$ cat src/rtl/ex_result_reg.sv
// ex_result_reg: two-entry in-order buffer between the execute stage and
// writeback. It holds a main (head) entry and a skid entry, each carrying
// {result, destination, write enable}. It also owns the {Z,N,C} condition-code
// register, which updates when a result is accepted.
//
// Ports:
//   CLK, RST        clock, asynchronous active-high reset
//   IN_VALID/READY  upstream handshake; IN_READY is registered (skid empty)
//   R_IN, Z_IN, N_IN, C_IN, FUNC_IN, DEST_IN, WE_IN, SETF_IN
//                   execute result, flags and control for the incoming entry
//   OUT_VALID/READY downstream handshake; OUT_VALID = main entry occupied
//   R_OUT, DEST_OUT, WE_OUT
//                   head entry fields (WE_OUT gated with OUT_VALID)
//   FLAGS           condition-code register {Z,N,C}
module ex_result_reg #(
  parameter int DATAWIDTH = 16,
  parameter int REGBITS   = 3,
  parameter int FUNCBITS  = 3
) (
  input  logic                 CLK,
  input  logic                 RST,
  input  logic                 IN_VALID,
  output logic                 IN_READY,
  input  logic [DATAWIDTH-1:0] R_IN,
  input  logic                 Z_IN,
  input  logic                 N_IN,
  input  logic                 C_IN,
  input  logic [FUNCBITS-1:0]  FUNC_IN,
  input  logic [REGBITS-1:0]   DEST_IN,
  input  logic                 WE_IN,
  input  logic                 SETF_IN,
  output logic                 OUT_VALID,
  input  logic                 OUT_READY,
  output logic [DATAWIDTH-1:0] R_OUT,
  output logic [REGBITS-1:0]   DEST_OUT,
  output logic                 WE_OUT,
  output logic [2:0]           FLAGS
);

  logic                 main_valid_q, main_valid_d;
  logic [DATAWIDTH-1:0] main_r_q, main_r_d;
  logic [REGBITS-1:0]   main_dest_q, main_dest_d;
  logic                 main_we_q, main_we_d;
  logic                 skid_valid_q, skid_valid_d;
  logic [DATAWIDTH-1:0] skid_r_q, skid_r_d;
  logic [REGBITS-1:0]   skid_dest_q, skid_dest_d;
  logic                 skid_we_q, skid_we_d;
  logic [2:0]           flags_q, flags_d;

  logic accept;
  logic consume;
  logic keep_carry;

  assign accept  = IN_VALID & ~skid_valid_q;
  assign consume = main_valid_q & OUT_READY;

  // Logical operations (100, 101, 110) leave the carry flag untouched.
  assign keep_carry = (FUNC_IN == FUNCBITS'(4)) ||
                      (FUNC_IN == FUNCBITS'(5)) ||
                      (FUNC_IN == FUNCBITS'(6));

  always_comb begin
    main_valid_d = main_valid_q;
    main_r_d     = main_r_q;
    main_dest_d  = main_dest_q;
    main_we_d    = main_we_q;
    skid_valid_d = skid_valid_q;
    skid_r_d     = skid_r_q;
    skid_dest_d  = skid_dest_q;
    skid_we_d    = skid_we_q;
    flags_d      = flags_q;

    if (skid_valid_q) begin
      // Full: nothing can be accepted; a consume promotes the skid entry.
      if (consume) begin
        main_r_d     = skid_r_q;
        main_dest_d  = skid_dest_q;
        main_we_d    = skid_we_q;
        skid_valid_d = 1'b0;
      end
    end else if (!main_valid_q || consume) begin
      // Main is free (or freed this cycle): a new entry lands there.
      // Without an accept the data fields hold their last value.
      main_valid_d = accept;
      if (accept) begin
        main_r_d    = R_IN;
        main_dest_d = DEST_IN;
        main_we_d   = WE_IN;
      end
    end else if (accept) begin
      skid_valid_d = 1'b1;
      skid_r_d     = R_IN;
      skid_dest_d  = DEST_IN;
      skid_we_d    = WE_IN;
    end

    if (accept && SETF_IN) begin
      flags_d[2] = Z_IN;
      flags_d[1] = N_IN;
      flags_d[0] = keep_carry ? flags_q[0] : C_IN;
    end
  end

  always_ff @(posedge CLK or posedge RST) begin
    if (RST) begin
      main_valid_q <= 1'b0;
      main_r_q     <= '0;
      main_dest_q  <= '0;
      main_we_q    <= 1'b0;
      skid_valid_q <= 1'b0;
      skid_r_q     <= '0;
      skid_dest_q  <= '0;
      skid_we_q    <= 1'b0;
      flags_q      <= 3'b000;
    end else begin
      main_valid_q <= main_valid_d;
      main_r_q     <= main_r_d;
      main_dest_q  <= main_dest_d;
      main_we_q    <= main_we_d;
      skid_valid_q <= skid_valid_d;
      skid_r_q     <= skid_r_d;
      skid_dest_q  <= skid_dest_d;
      skid_we_q    <= skid_we_d;
      flags_q      <= flags_d;
    end
  end

  // IN_READY comes straight from a flop, so it never sees OUT_READY.
  assign IN_READY  = ~skid_valid_q;
  assign OUT_VALID = main_valid_q;
  assign R_OUT     = main_r_q;
  assign DEST_OUT  = main_dest_q;
  assign WE_OUT    = main_valid_q & main_we_q;
  assign FLAGS     = flags_q;

endmodule

$ cat config.mk
export PLATFORM = asap7
export DESIGN_NAME = ex_result_reg
export DESIGN_NICKNAME = d
export VERILOG_FILES = /design/src/rtl/ex_result_reg.sv
export SDC_FILE = /design/constraint.sdc
export NUM_CORES = 1
export LEC_CHECK = 0
export BUFFER_PORTS_ARGS = -buffer_cell BUFx2_ASAP7_75t_R
export CAP_MARGIN = 20
export CORE_MARGIN = 1
export CORE_UTILIZATION = 55
export CORNER = WC
export CTS_CLUSTER_DIAMETER = 8
export DETAILED_ROUTE_END_ITERATION = 8
export PLACE_DENSITY = 0.89
export SETUP_SLACK_MARGIN = 30.0
export SKIP_CTS_REPAIR_TIMING = 1
export SLEW_MARGIN = 20
export SYNTH_ARGS = -nofsm -noshare
export SYNTH_HDL_FRONTEND = slang
export SYNTH_SLANG_ARGS = --single-unit
$ cat constraint.sdc
# times in ps, capacitances in fF
create_clock -name CLK -period 350 [get_ports CLK]
set_input_delay 87.5 -clock CLK [delete_from_list [all_inputs] [get_ports CLK]]
set_output_delay 87.5 -clock CLK [all_outputs]
set_load 1 [all_outputs]
$ cat asap7_excerpts/config.mk
# Some lines of asap7/config.mk
# The design's config.mk overrides what is set with ?=.
export DONT_USE_CELLS          = *x1p*_ASAP7* *xp*_ASAP7*
export DONT_USE_CELLS          += SDF* ICG*
export IO_PLACER_H             ?= M4
export IO_PLACER_V             ?= M5
export PLACE_DENSITY ?= 0.60
export MIN_ROUTING_LAYER       ?= M2
export MIN_CLK_ROUTING_LAYER   ?= M4
export MAX_ROUTING_LAYER       ?= M7
$ cat asap7_excerpts/tech.lef
# Some lines of asap7/lef/asap7_tech_1x_201209.lef
LAYER M1
  TYPE ROUTING ;
  DIRECTION VERTICAL ;
  PITCH 0.036 ;
  WIDTH 0.018 ;
END M1
LAYER M2
  TYPE ROUTING ;
  DIRECTION HORIZONTAL ;
  WIDTH 0.018 ;
  PITCH 0.045 0.036 ;
END M2
LAYER M3
  TYPE ROUTING ;
  DIRECTION VERTICAL ;
  PITCH 0.036 ;
  WIDTH 0.018 ;
END M3
LAYER M4
  TYPE ROUTING ;
  DIRECTION HORIZONTAL ;
  PITCH 0.048 ;
  WIDTH 0.024 ;
END M4
LAYER M5
  TYPE ROUTING ;
  DIRECTION VERTICAL ;
  PITCH 0.048 ;
  WIDTH 0.024 ;
END M5
LAYER M6
  TYPE ROUTING ;
  DIRECTION HORIZONTAL ;
  PITCH 0.064 ;
  WIDTH 0.032 ;
END M6
LAYER M7
  TYPE ROUTING ;
  DIRECTION VERTICAL ;
  PITCH 0.064 ;
  WIDTH 0.032 ;
  TYPE ROUTING ;
  DIRECTION VERTICAL ;
END M7
# Some lines of asap7/lef/asap7sc7p5t_28_R_1x_220121a.lef
SITE asap7sc7p5t
  CLASS CORE ;
  SIZE 0.054 BY 0.270 ;
END asap7sc7p5t
$ cat asap7_excerpts/setRC.tcl
# Some lines of asap7/setRC.tcl
# kohm/um and fF/um, for estimates until the routed wires are extracted.
set_layer_rc -layer M2 -resistance 4.62311E-02 -capacitance 1.84542E-01
set_layer_rc -layer M3 -resistance 3.63251E-02 -capacitance 1.53955E-01
set_layer_rc -layer M4 -resistance 2.03083E-02 -capacitance 1.89434E-01
set_layer_rc -layer M5 -resistance 1.93005E-02 -capacitance 1.71593E-01
set_layer_rc -layer M6 -resistance 1.18619E-02 -capacitance 1.76146E-01
set_layer_rc -layer M7 -resistance 1.25311E-02 -capacitance 1.47030E-01
set_wire_rc -signal -resistance 3.23151E-02 -capacitance 1.73323E-01
set_wire_rc -clock -resistance 5.13971E-02 -capacitance 1.44549E-01
$ cat asap7_excerpts/cells.lib
/* Excerpt of the cell library that the flow read, with its values unchanged. It holds, for a
   selection of cell families, the type with the most instances after synthesis of run 1. It also
   covers part of the worst setup path after synthesis of run 1. Some of that path's arcs have their
   delay table, in full. Of an arc's conditions, only those that set its delay on the path are kept.
   Units and nominal conditions, the same in each file, are given once. Other cells, attributes and
   tables are omitted. */
/* asap7/lib/NLDM/asap7sc7p5t_INVBUF_RVT_SS_nldm_220122.lib.gz */
library (asap7sc7p5t_INVBUF_RVT_SS_nldm_211120) {
  delay_model : table_lookup;
  capacitive_load_unit (1,ff);
  leakage_power_unit : "1pW";
  time_unit : "1ps";
  voltage_unit : "1V";
  nom_temperature : 100;
  nom_voltage : 0.63;
  operating_conditions (PVT_0P63V_100C) {
    process : 1;
    temperature : 100;
    voltage : 0.63;
  }
  cell (INVx1_ASAP7_75t_R) {
    area : 0.04374;
    leakage_power () {
      value : 707.158;
    }
    pin (Y) {
      direction : output;
      function : "!A";
    }
    pin (A) {
      direction : input;
      capacitance : 0.578766;
      rise_capacitance : 0.578766;
      fall_capacitance : 0.578112;
    }
  }
}
/* asap7/lib/NLDM/asap7sc7p5t_OA_RVT_SS_nldm_211120.lib.gz */
library (asap7sc7p5t_OA_RVT_SS_nldm_211120) {
  lu_table_template (delay_template_7x7_x1) {
    variable_1 : input_net_transition;
    variable_2 : total_output_net_capacitance;
  }
  cell (OA21x2_ASAP7_75t_R) {
    area : 0.10206;
    leakage_power () {
      value : 2495.68;
    }
    pin (Y) {
      direction : output;
      function : "(A1 * B) + (A2 * B)";
      timing () {
        related_pin : "B";
        timing_sense : positive_unate;
        timing_type : combinational;
        when : "(A1 * !A2)";
        cell_rise (delay_template_7x7_x1) {
          index_1 ("5, 10, 20, 40, 80, 160, 320");
          index_2 ("1.44, 2.88, 5.76, 11.52, 23.04, 46.08, 92.16");
          values ( \
            "31.3748, 37.1879, 47.3201, 66.2706, 103.404, 177.302, 324.842", \
            "32.7354, 38.5181, 48.6489, 67.6206, 104.745, 178.646, 326.18", \
            "35.238, 41.0318, 51.1656, 70.1338, 107.277, 181.18, 328.713", \
            "40.1875, 45.9779, 56.11, 75.0625, 112.223, 186.125, 333.661", \
            "48.4416, 54.4008, 64.7197, 83.7389, 120.904, 194.813, 342.381", \
            "60.4605, 66.692, 77.1917, 96.3661, 133.995, 207.638, 355.171", \
            "77.876, 84.6309, 95.6108, 115.022, 152.373, 226.569, 374.313" \
          );
        }
      }
    }
    pin (A1) {
      direction : input;
      capacitance : 0.513005;
      rise_capacitance : 0.508331;
      fall_capacitance : 0.513005;
    }
    pin (A2) {
      direction : input;
      capacitance : 0.542924;
      rise_capacitance : 0.542924;
      fall_capacitance : 0.542145;
    }
    pin (B) {
      direction : input;
      capacitance : 0.531608;
      rise_capacitance : 0.531608;
      fall_capacitance : 0.525547;
    }
  }
}
/* asap7/lib/NLDM/asap7sc7p5t_SEQ_RVT_SS_nldm_220123.lib */
library (asap7sc7p5t_SEQ_RVT_SS_nldm_220123) {
  cell (DFFASRHQNx1_ASAP7_75t_R) {
    area : 0.37908;
    leakage_power () {
      value : 4004.39;
    }
    pin (QN) {
      direction : output;
      function : "IQN";
    }
    pin (CLK) {
      direction : input;
      capacitance : 0.433982;
      rise_capacitance : 0.433982;
      fall_capacitance : 0.433396;
    }
    pin (D) {
      direction : input;
      capacitance : 0.527811;
      rise_capacitance : 0.527811;
      fall_capacitance : 0.521693;
    }
    pin (RESETN) {
      direction : input;
      capacitance : 0.704025;
      rise_capacitance : 0.704025;
      fall_capacitance : 0.701066;
    }
    pin (SETN) {
      direction : input;
      capacitance : 1.02641;
      rise_capacitance : 1.02641;
      fall_capacitance : 1.0259;
    }
    ff (IQN,IQNN) {
      clear : "!SETN";
      clocked_on : "CLK";
      next_state : "!D";
      preset : "!RESETN";
    }
  }
}
/* asap7/lib/NLDM/asap7sc7p5t_SIMPLE_RVT_SS_nldm_211120.lib.gz */
library (asap7sc7p5t_SIMPLE_RVT_SS_nldm_211120) {
  lu_table_template (delay_template_7x7_x1) {
    variable_1 : input_net_transition;
    variable_2 : total_output_net_capacitance;
  }
  cell (NAND2x1_ASAP7_75t_R) {
    area : 0.08748;
    leakage_power () {
      value : 1019.9;
    }
    pin (Y) {
      direction : output;
      function : "(!A) + (!B)";
    }
    pin (A) {
      direction : input;
      capacitance : 0.924899;
      rise_capacitance : 0.924899;
      fall_capacitance : 0.89242;
    }
    pin (B) {
      direction : input;
      capacitance : 0.924444;
      rise_capacitance : 0.924352;
      fall_capacitance : 0.924444;
    }
  }
  cell (OR2x2_ASAP7_75t_R) {
    area : 0.08748;
    pin (Y) {
      direction : output;
      function : "(A) + (B)";
      timing () {
        related_pin : "B";
        timing_sense : positive_unate;
        timing_type : combinational;
        cell_fall (delay_template_7x7_x1) {
          index_1 ("5, 10, 20, 40, 80, 160, 320");
          index_2 ("1.44, 2.88, 5.76, 11.52, 23.04, 46.08, 92.16");
          values ( \
            "34.7275, 39.9326, 48.5445, 63.5951, 92.0088, 148.013, 259.644", \
            "35.9717, 41.1937, 49.8034, 64.8681, 93.2879, 149.302, 260.933", \
            "38.7949, 44.0292, 52.6406, 67.7275, 96.1593, 152.161, 263.814", \
            "45.0362, 50.2291, 58.7949, 73.7992, 102.232, 158.231, 269.898", \
            "54.9314, 60.3567, 69.2034, 84.3822, 112.741, 168.696, 280.325", \
            "68.0099, 73.7412, 82.8681, 98.4139, 127.151, 182.829, 294.345", \
            "84.452, 90.7767, 100.509, 116.217, 145.016, 201.208, 313.146" \
          );
        }
      }
    }
    pin (A) {
      direction : input;
      capacitance : 0.473034;
      rise_capacitance : 0.464643;
      fall_capacitance : 0.473034;
    }
    pin (B) {
      direction : input;
      capacitance : 0.486821;
      rise_capacitance : 0.486821;
      fall_capacitance : 0.485815;
    }
  }
}
# == The excerpt's cells in the synthesized netlist of run 1 ==
# synth_cells_by_type
cell,n,area_um2
NAND2x1,65,5.686
OA21x2,64,6.532
DFFASRHQNx1,45,17.059
INVx1,27,1.181
OR2x2,2,0.175
types not in the excerpt (12),21,2.420
total,224,33.053

# == Cell delays on the worst setup path before layout of run 1 ==
# Ideal clock, no wire load.
# synth_launch
path_type,reg-to-reg
launch_clock_arrival_ps,0.0
# synth_path_arcs
cell,pins,edges,input_transition_ps,fanout,load_cap_fF,arc_delay_ps,t_out_ps
DFFASRHQNx1,CLK to QN,rise to fall,0.0,6,4.14,111.0,111.0
OR2x2,B to Y,fall to fall,71.9,1,0.54,49.6,160.6
AO22x2,B2 to Y,fall to fall,15.2,4,5.53,54.5,215.1
BUFx12f,A to Y,fall to fall,38.0,10,9.24,37.4,252.4
NAND2x1,B to Y,fall to rise,16.5,1,0.53,15.0,267.5
OA21x2,B to Y,rise to rise,27.7,1,0.53,33.5,300.9
# synth_capture
arrival_time_ps,300.9
t_required_ps,316.0
slack_ps,15.0

==> summary.md, run 1 <==
| Metric | Value |
|---|---|
| Status | finished, violations left |
| Failing checks | negative setup slack |
| Die area | 95.1 um^2 |
| Worst-Margin Slew | 134 ps |
| Port Buffer Count | 55 |
| Worst setup margin | -15.7 ps |
| IO Count | 56 |
| Worst-case reg-to-reg path depth | 6 |
| Core ar. | 58.4 um^2 |
| Sequential cell area fraction in the yosys report | 0.516 |
| Min Clock Period, post-route | 366 ps |
| Residual DRC count | 0 |
| Area grow syn2layout | 36.4% |
| Adder-Cell Fraction of Synth Area | 0 |
| Initial core utilization | 0.566 |
| Maximum vdd ir drop | 4.78 mV |
| Largest family of logic cells by synthesized area | compound AO/OA/AOI/OAI gates |
| Gate power share | 0.548 |
| Root Buffer | BUFx2 |
| DP HPWL | 397 um |
| Crit path arrival time | 278 ps |
| P per Cell Area | 15600 nW/um^2 |
| Via count | 2340 |
| Die Y-Extent | 9.75 um |
| Total grt overflow | 0 |
| Antenna diodes | 0 |
| Worst hold path depth | 2 |
| Cell with the largest stage delay on the worst path | DFFASRHQNx1 |
| CTS tree | built |
| Switch share | 0.333 |
| Most frequent cell after synthesis | NAND2x1 |
| Worst Path Required | 263 ps |
| M4 wire len | 58 um |
| Pint | 0.469 mW |
| Ys flop type | DFFASRHQNx1 |
| Largest net degree at the start of global routing | 46 |
| Iteration count of the initial detailed-routing pass | 3 |
| Area contributors post-synth | DFFASRHQNx1, OA21x2, NAND2x1 |
| Nets | 392 |
| Share of post-route cells with drive strength above 1 | 0.525 |
| Site Rows | 28 |
| Simple logic cell fraction of the synthesized area | 0.187 |
| Worst-path fanout max | 3 |
| Worst-path clk slew | 62 ps |
| Highest Clock Rate | 2.73 GHz |
| Reg2Reg Setup Slack | -16 ps |
| RSZ-0062 raised after global routing | true |
| CTS Buf Count | 5 |
| XOR/XNOR Fraction of Synth Area | 0 |
| Crit path largest cell delay | 109 ps |
| Post-Route Skew | 8.02 ps |
| Global-route wire length before repair | 898 um |
| M2 Wirelength | 208 um |
| Placed insts | 380 |
| Setup CP Type | reg2out |
| Crit end category | output port |
| Cell variety after synth | 17 |
| DR iter-0 viols | 29 |
| CTS max path bufs | 2 |
| Non-filler cells, final | 418 |
| Final core utilization | 0.772 |
| WL final | 582 um |
| Total track usage | 0.0713 |
| RR Startpoint | skid_valid_q |
| Yosys reg bits | 45 |
| Tcrit/Tclk final | 1.04 |
| # Max-Cap Violations | 0 |
| Synth Instances | 224 |
| Post-Synthesis Cell Area | 33.1 um^2 |
| HP Start | Z_IN |
| HP Class | in2reg |
| Vias in the first global route | 2117 |
| Hold Crit Endpoint | FLAGS[2] |
| Latest clock arrival within the worst-skew pair | 82 ps |
| Die Wd | 9.75 um |
| CP most frequent cell | BUFx3 |
| Clk pwr share | 0.098 |
| Detail Route Antenna Nets | 0 |
| Average routed wire per standard cell | 1.39 um |
| DR WL M3 | 296 um |
| Critical path cell sequence | BUFx3 -> NOR2x1 -> BUFx3 |
| Slew HR | 0.580 |
| Post-synth top cells | NAND2x1, OA21x2, DFFASRHQNx1 |
| P_sw | 0.235 mW |
| CTS sink count | 45 |
| Reg power frac | 0.354 |
| Leakage | 428 nW |
| H-tree depth reported by CTS | 2 |
| Syn. warnings | 1 |
| Reg-to-Reg End | R_OUT[11] |
| Largest area contributor in the netlist | DFFASRHQNx1 |
| Slew Limit Fails | 0 |
| Setup WS pre-CTS | 10.0 ps |
| Avg Cell Area, Syn | 0.148 um^2 |
| Final setup viols | 43 |
| Compound-cell area share of the yosys netlist | 0.213 |
| Final Hold Vio Count | 0 |
| Vias per Instance | 5.60 |
| Startpoint Class | flop |
| GPL Wtd Cong | 0.543 |
| Async set-reset flop share out of synthesis | 1.00 |
| Yosys top cell area share | 0.516 |
worst max-delay path: cells and delay by family (launching register included):
family	cells	cell delay [ps]
flip-flops	1	109
buffers and inverters	2	70
AND/OR/NAND/NOR	1	17
per-stage QoR:
stage / instance area, um^2 / TNS [ps] / power, mW / hold slack [ps]
after floorplan: 35.0 / 0 / 0.507 / 99.4
after global placement: 40.8 / 0 / 0.562 / 103
after detailed placement: 40.8 / 0 / 0.568 / 103
after CTS: 41.6 / -76.1 / 0.635 / 27.3
after global routing: 45.1 / -800 / 0.729 / 22.9
final: 45.1 / -460 / 0.704 / 27.7
metal layers:
metal / track usage / up-vias / share of wire
M1: - / 930 / -
M4: 0.0304 / 27 / 0.10
M7: 0 / - / 0
M3: 0.142 / 135 / 0.51
M6: 0 / 0 / 0
M2: 0.150 / 1248 / 0.36
M5: 0.0268 / 0 / 0.033
placed cells by master, fill, tap and decap left out:
cell,n
OR3x2,1
INVx2,3
AO22x2,1
BUFx5,1
BUFx6f,7
DFFASRHQNx1,45
TIEHIx1,45
AO21x1,2
BUFx3,31
OR2x2,2
BUFx4f,1
AOI211x1,1
INVx1,25
NAND2x1,53
BUFx2,63
BUFx10,2
NAND2x2,13
OA21x2,64
NOR2x1,1
BUFx12f,1
cell families after synthesis:
family | after synthesis
buffers and inverters | 40
AND/OR/NAND/NOR | 70
other | 1
AO/OA/AOI/OAI | 68
flip-flops | 45
worst max-delay path by stage:
stage          slack (ps)         start  cells past startpoint          end
6_report              -16     OUT_VALID                      3       WE_OUT
5_1_grt               -27     OUT_VALID                      3       WE_OUT
4_1_cts               -37     OUT_VALID                      3    OUT_VALID
3_5_place_dp           10  skid_valid_q                      5  DEST_OUT[1]
3_3_place_gp           16      IN_VALID                      6  skid_r_q[8]
2_1_floorplan          15     OUT_VALID                      5    main_we_q
power by group through the flow:
stage	clock, mW	combinational, mW	sequential, mW
after floorplan	0	0.253	0.254
after global placement	0	0.306	0.257
after detailed placement	0	0.310	0.258
after CTS	0.0692	0.311	0.254
after global routing	0.0721	0.404	0.253
final	0.0693	0.386	0.249
flip-flops by register name, summed over array words and instances (netlist names):
signal        cells
OUT_VALID         1
skid_we_q         1
FLAGS             3
main_we_q         1
skid_valid_q      1
skid_r_q         16
skid_dest_q       3
R_OUT            16
DEST_OUT          3
area by class of cell:
class	count	area (um^2)
Tie cell	45	1.97
Sequential cell	45	17.1
Multi-Input combinational cell	138	13.9
Fill cell	317	13.3
Clock buffer	8	0.846
Timing Repair Buffer	98	8.38
Inverter	28	1.27
Tap cell	56	1.63
No activity file was read; power rests on OpenSTA's default activity.
==> run 2: changes to the inputs <==
--- a/config.mk
+++ b/config.mk
@@ -6,12 +6,13 @@
 export NUM_CORES = 1
 export LEC_CHECK = 0
+export ABC_AREA = 1
 export BUFFER_PORTS_ARGS = -buffer_cell BUFx2_ASAP7_75t_R
 export CAP_MARGIN = 20
 export CORE_MARGIN = 1
-export CORE_UTILIZATION = 55
+export CORE_UTILIZATION = 56
 export CORNER = WC
 export CTS_CLUSTER_DIAMETER = 8
 export DETAILED_ROUTE_END_ITERATION = 8
-export PLACE_DENSITY = 0.89
+export PLACE_DENSITY = 0.9
 export SETUP_SLACK_MARGIN = 30.0
 export SKIP_CTS_REPAIR_TIMING = 1
==> constraint.sdc (replaced) <==
# times in ps, capacitances in fF
create_clock -name CLK -period 350 [get_ports CLK]
set_input_delay 0 -clock CLK [delete_from_list [all_inputs] [get_ports CLK]]
set_output_delay 0 -clock CLK [all_outputs]
set_load 1 [all_outputs]
==> summary.md, run 2 <==
| Metric | Value |
|---|---|
| Yosys top cell area share | 0.462 (was 0.516) |
| Cell variety after synth | 18 (was 17) |
| Startpoint Class | flop (unchanged) |
| Detail Route Antenna Nets | 0 (unchanged) |
| Min Clock Period, post-route | 354 ps (was 366 ps) |
| Most frequent cells in the layout | BUFx2, NAND2x1, DFFASRHQNx1, TIEHIx1, OAI21x1 (was OA21x2, BUFx2, NAND2x1) |
| CTS tree | built (unchanged) |
| Syn. warnings | 1 (unchanged) |
| Failing checks | negative setup slack (unchanged) |
| Maximum vdd ir drop | 4.03 mV (was 4.78 mV) |
| Worst-case reg-to-reg path depth | 6 (unchanged) |
| Commonest non-fill, non-tap cell in the layout | BUFx2 (was OA21x2) |
| Crit path arrival time | 354 ps (was 278 ps) |
| CTS max path bufs | 2 (unchanged) |
| Total track usage | 0.0751 (was 0.0713) |
| Root Buffer | BUFx2 (unchanged) |
| Area grow syn2layout | 41.5% (was 36.4%) |
| CP delay by family, top | buffers and inverters (was flip-flops) |
| Antenna diodes | 0 (unchanged) |
| Final core utilization | 0.829 (was 0.772) |
| Avg Cell Area, Syn | 0.147 um^2 (was 0.148 um^2) |
| DP HPWL | 446 um (was 397 um) |
| Worst-Margin Slew | 173 ps (was 134 ps) |
| Post-Route Skew | 10.3 ps (was 8.02 ps) |
| Nets | 478 (was 392) |
| Critical path cell sequence | BUFx2 -> BUFx16f -> BUFx2 (was BUFx3 -> NOR2x1 -> BUFx3) |
| Sequential cell area fraction in the yosys report | 0.462 (was 0.516) |
| Crit path capture | IN_READY (was WE_OUT) |
| Via count | 2898 (was 2340) |
| Die area | 102 um^2 (was 95.1 um^2) |
| Final Hold Vio Count | 0 (unchanged) |
| Largest area contributor in the netlist | DFFASRHQNx1 (unchanged) |
| Post-Synthesis Cell Area | 36.9 um^2 (was 33.1 um^2) |
| Largest net degree at the start of global routing | 42 (was 46) |
| Worst setup margin | -4.17 ps (was -15.7 ps) |
| Worst Path Required | 350 ps (was 263 ps) |
| CTS Buf Count | 5 (unchanged) |
| Synth Instances | 251 (was 224) |
| Crit. path cell count | 3 (unchanged) |
| Ys flop type | DFFASRHQNx1 (unchanged) |
| RSZ-0062 raised after global routing | true (unchanged) |
| Tcrit/Tclk final | 1.01 (was 1.04) |
| Non-filler cells, final | 506 (was 418) |
| WL final | 788 um (was 582 um) |
| Die Y-Extent | 10.1 um (was 9.75 um) |
| Vias per Instance | 5.73 (was 5.60) |
| Site Rows | 29 (was 28) |
| Die Wd | 10.1 um (was 9.75 um) |
| IO Count | 56 (unchanged) |
| Final setup viols | 4 (was 43) |
| Average routed wire per standard cell | 1.56 um (was 1.39 um) |
| Total grt overflow | 0 (unchanged) |
| Residual DRC count | 0 (unchanged) |
| Most frequent cell after synthesis | NAND2x1 (unchanged) |
| Reg-to-Reg End | skid_r_q[13] (was R_OUT[11]) |
| Placed insts | 405 (was 380) |
| H-tree depth reported by CTS | 2 (unchanged) |
| Yosys reg bits | 45 (unchanged) |
| # Max-Cap Violations | 0 (unchanged) |
| Crit path largest cell delay | 114 ps (was 109 ps) |
| Async set-reset flop share out of synthesis | 1.00 (unchanged) |
| DR iter-0 viols | 39 (was 29) |
| Slew HR | 0.459 (was 0.580) |
| Slew Limit Fails | 0 (unchanged) |
| Highest Clock Rate | 2.82 GHz (was 2.73 GHz) |
| GPL Wtd Cong | 0.526 (was 0.543) |
| Reg2Reg Setup Slack | -4 ps (was -16 ps) |
| Status | finished, violations left (unchanged) |
| Critical Path Source | skid_valid_q (was OUT_VALID) |
| Post-synth top cells | NAND2x1, DFFASRHQNx1, OAI21x1 (was NAND2x1, OA21x2, DFFASRHQNx1) |
| Worst-path clk slew | 65 ps (was 62 ps) |
| Core ar. | 63.0 um^2 (was 58.4 um^2) |
| CP most frequent cell | BUFx2 (was BUFx3) |
| Share of post-route cells with drive strength above 1 | 0.438 (was 0.525) |
| RR Startpoint | OUT_VALID (was skid_valid_q) |
| Leakage | 480 nW (was 428 nW) |
| Port Buffer Count | 55 (unchanged) |
| Latest clock arrival within the worst-skew pair | 83 ps (was 82 ps) |
| WP buf/inv | 3 (was 2) |
| Crit end category | output port (unchanged) |
| Initial core utilization | 0.586 (was 0.566) |
| CTS sink count | 45 (unchanged) |
| Iteration count of the initial detailed-routing pass | 2 (was 3) |
| Global-route wire length before repair | 987 um (was 898 um) |
| Vias in the first global route | 2306 (was 2117) |
| Setup CP Type | reg2out (unchanged) |
| Cell with the largest stage delay on the worst path | DFFASRHQNx1 (unchanged) |
| HP Class | in2reg (unchanged) |
| Area contributors post-synth | DFFASRHQNx1, NAND2x1, OAI21x1 (was DFFASRHQNx1, OA21x2, NAND2x1) |
| Worst-path fanout max | 41 (was 3) |
| P per Cell Area | 12600 nW/um^2 (was 15600 nW/um^2) |
## run 2: changes by cell type after synthesis, sizes merged, moves of 2 or more
cell,delta
NAND2,+40
OAI21,+43
INV,+3
AOI21,+2
NOR2,+3
OA21,-62
OR2,-2
## run 2: layout make-up
type | instances | area (um^2)
clock buffer | 8 | 0.846
tap | 58 | 1.69
sequential | 45 | 17.1
tie | 45 | 1.97
inverter | 31 | 1.41
fill | 268 | 10.8
timing repair buffer | 158 | 12.4
multi-input combinational | 161 | 16.9
## run 2: per-stage QoR
step                total power [mW]  hold WS [ps]  cell area [um^2]  TNS, ps  setup slack [ps]
CTS                            0.621         -83.0              45.0        0              1.95
global placement               0.547          20.0              44.2        0              20.4
finish                         0.656          10.1              52.2    -12.2             -4.17
detailed placement             0.553          20.9              44.2        0              11.2
global route                   0.680          6.34              52.2     -117             -14.0
floorplan                      0.495          4.22              38.8        0              35.0
## run 2: how the worst min path moves through the flow
| stage | from | end | slack [ps] | cells past startpoint |
|---|---|---|---|---|
| 6_report | IN_VALID | OUT_VALID | 10 | 4 |
| 5_1_grt | IN_VALID | OUT_VALID | 6 | 4 |
| 4_1_cts | RST | R_OUT[4] | -83 | 2 |
| 3_5_place_dp | RST | R_OUT[12] | 21 | 2 |
| 3_3_place_gp | RST | R_OUT[12] | 20 | 2 |
| 2_1_floorplan | C_IN | FLAGS[0] | 4 | 2 |
## run 2: report_power, final
group          switching, mW  internal (mW)  leakage [nW]  total (mW)
Combinational          0.193          0.153           361       0.346
Sequential            0.0381          0.201           105       0.239
Clock                 0.0385         0.0324          14.1      0.0709
Total                  0.269          0.386           480       0.656
## run 2: worst register-to-register path: stages (launching register included)
cell	delay, ps
DFFASRHQNx1	139
NOR2x2	35
INVx2	24
NOR2x2	25
BUFx6f	49
NAND2x1	28
OAI21x1	19
## run 2: cell families after synthesis
family / after synthesis / share of synthesized area
and+or+nand+nor: 113 / 0.308
buffers and inverters: 44 / 0.0790
other: 1 / 0.00118
AOI/OAI and AO/OA: 48 / 0.150
DFF: 45 / 0.462
## run 2: routing by layer
layer / up-vias / wire length, um / global-route usage
M6: 0 / 0 / 0
M2: 1544 / 222 / 0.153
M7: - / 0 / 0
M5: 0 / 37 / 0.0317
M3: 205 / 443 / 0.154
M4: 45 / 85 / 0.0288
M1: 1104 / - / -
==> run 3: changes to the inputs <==
Settings changed: CORE_UTILIZATION 56 to 39, GPL_ROUTABILITY_DRIVEN set to 1, PLACE_DENSITY 0.9 to 0.69.
==> summary.md, run 3 (same netlist as run 2, synthesis figures left out) <==
| Metric | Value |
|---|---|
| WL final | 711 um (was 788 um) |
| DP HPWL | 458 um (was 446 um) |
| Non-filler cells, final | 520 (was 506) |
| Area grow syn2layout | 47.9% (was 41.5%) |
| CTS tree | built (unchanged) |
| Worst-path fanout max | 7 (was 41) |
| Largest net degree at the start of global routing | 25 (was 42) |
| Commonest non-fill, non-tap cell in the layout | BUFx2 (unchanged) |
| H-tree depth reported by CTS | 2 (unchanged) |
| Slew Limit Fails | 0 (unchanged) |
| Crit path arrival time | 402 ps (was 354 ps) |
| CTS Buf Count | 5 (unchanged) |
| Total track usage | 0.0571 (was 0.0751) |
| # Max-Cap Violations | 0 (unchanged) |
| Root Buffer | BUFx2 (unchanged) |
| Vias in the first global route | 2276 (was 2306) |
| Via count | 2750 (was 2898) |
| Leakage | 516 nW (was 480 nW) |
| Worst-Margin Slew | 147 ps (was 173 ps) |
| PnR Total Power | 0.667 mW (was 0.656 mW) |
| Die Y-Extent | 11.7 um (was 10.1 um) |
| Status | finished, final reports clean (was finished, violations left) |
| Port Buffer Count | 55 (unchanged) |
| Pint | 0.391 mW (was 0.386 mW) |
| P per Cell Area | 12200 nW/um^2 (was 12600 nW/um^2) |
| Tcrit/Tclk final | 0.986 (was 1.01) |
| Final Hold Vio Count | 0 (unchanged) |
| Placed insts | 419 (was 405) |
| Die Wd | 11.7 um (was 10.1 um) |
| Switch share | 0.413 (was 0.410) |
| CTS sink count | 45 (unchanged) |
| Residual DRC count | 0 (unchanged) |
| Antenna diodes | 0 (unchanged) |
| Gate power share | 0.540 (was 0.527) |
| Highest Clock Rate | 2.90 GHz (was 2.82 GHz) |
| Die area | 138 um^2 (was 102 um^2) |
| HP Class | in2reg (unchanged) |
| Most frequent cells in the layout | BUFx2, NAND2x1, NAND2x2 (was BUFx2, NAND2x1, DFFASRHQNx1, TIEHIx1, OAI21x1) |
| Total grt overflow | 0 (unchanged) |
| Average routed wire per standard cell | 1.37 um (was 1.56 um) |
| CTS max path bufs | 2 (unchanged) |
| Slew HR | 0.542 (was 0.459) |
| Core ar. | 91.3 um^2 (was 63.0 um^2) |
| Crit end category | flop (was output port) |
| Share of post-route cells with drive strength above 1 | 0.500 (was 0.438) |
| GPL Wtd Cong | 0.515 (was 0.526) |
| Setup WS pre-CTS | -3.11 ps (was 11.2 ps) |
| Iteration count of the initial detailed-routing pass | 3 (was 2) |
| Reg power frac | 0.353 (was 0.365) |
| Worst Path Required | 407 ps (was 350 ps) |
| Worst setup margin | 4.94 ps (was -4.17 ps) |
| Initial core utilization | 0.404 (was 0.586) |
| RSZ-0062 raised after global routing | true (unchanged) |
| Placed Area | 44.9 um^2 (was 44.2 um^2) |
| Final setup viols | 0 (was 4) |
| Detail Route Antenna Nets | 0 (unchanged) |
| P_sw | 0.275 mW (was 0.269 mW) |
| DR iter-0 viols | 26 (was 39) |
| Setup CP Type | reg2reg (was reg2out) |
| Latest clock arrival within the worst-skew pair | 83 ps (about the same) |
| Nets | 480 (was 478) |
| Min Clock Period, post-route | 345 ps (was 354 ps) |
| Worst-path clk slew | 65 ps (about the same) |
| Final core utilization | 0.598 (was 0.829) |
| IO Count | 56 (unchanged) |
| Site Rows | 35 (was 29) |
| Vias per Instance | 5.29 (was 5.73) |
| Post-Route Skew | 8.98 ps (was 10.3 ps) |
| Global-route wire length before repair | 1.01 mm (was 987 um) |
| Startpoint Class | flop (unchanged) |
| Clk pwr share | 0.107 (was 0.108) |
| Finished Cell Area | 54.6 um^2 (was 52.2 um^2) |
| Maximum vdd ir drop | 3.68 mV (was 4.03 mV) |
-- run 3: changes by cell type in the layout (fill, tap and decap cells not counted) --
cell,before,now
NAND2x1,85,58
NAND2x2,21,48
BUFx6f,5,13
BUFx2,154,148
BUFx3,1,3
BUFx4f,2,0
BUFx16f,1,0
INVx4,0,1
-- run 3: path summary, 6_finish.rpt --
kind                              start             end  slack [ps]  depth (start not counted)
max                        skid_valid_q        R_OUT[5]           5                          6
min                            IN_VALID        FLAGS[0]         0.7                          5
max reg2reg                skid_valid_q        R_OUT[5]           5                          6
min reg2reg                skid_r_q[14]    skid_r_q[14]          84                          1
max in group asynchronous           RST  skid_dest_q[0]         246                          6
min in group asynchronous           RST    skid_r_q[10]          29                          6
-- run 3: power groups by stage --
stage                     clock [mW]  combinational [mW]  sequential, mW
after floorplan                    0               0.256           0.239
after global routing          0.0759               0.381           0.239
after global placement             0               0.311           0.243
after CTS                     0.0726               0.315           0.240
final                         0.0714               0.360           0.236
after detailed placement           0               0.314           0.244
-- run 3: final cells by class --
| class | instances | area, um^2 |
|---|---|---|
| well taps | 70 | 2.04 |
| flip-flops and latches | 45 | 17.1 |
| clock inverters | 1 | 0.0875 |
| clock buffers | 7 | 0.773 |
| tie cells | 45 | 1.97 |
| fillers | 469 | 36.7 |
| multi-input cells | 161 | 18.5 |
| repair buffers | 160 | 12.8 |
| inverters | 31 | 1.41 |
-- run 3: layer usage --
| metal | routed length (um) | share of wire | track usage | vias up |
|---|---|---|---|---|
| M1 | - | - | - | 1108 |
| M2 | 259 | 0.36 | 0.121 | 1491 |
| M3 | 368 | 0.52 | 0.112 | 117 |
| M4 | 49 | 0.069 | 0.0226 | 34 |
| M5 | 33 | 0.046 | 0.0250 | 0 |
| M6 | 0 | 0 | 0 | 0 |
| M7 | 0 | 0 | 0 | - |
-- run 3: worst max-delay path, cell delays in order (launching register included) --
cell and delay (ps):
DFFASRHQNx1 118, BUFx6f 44, AND2x4 32, OAI21x1 37
BUFx6f 45, NAND2x1 21, NAND2x2 20
-- run 3: through the flow --
| stage | TNS (ps) | hold WS (ps) |
|---|---|---|
| final | 0 | 0.747 |
| after global routing | -31.2 | 0.00436 |
| after CTS | -241 | -73.9 |
| after detailed placement | -27.3 | 31.8 |
| after global placement | 0 | 31.4 |
| after floorplan | 0 | 4.22 |
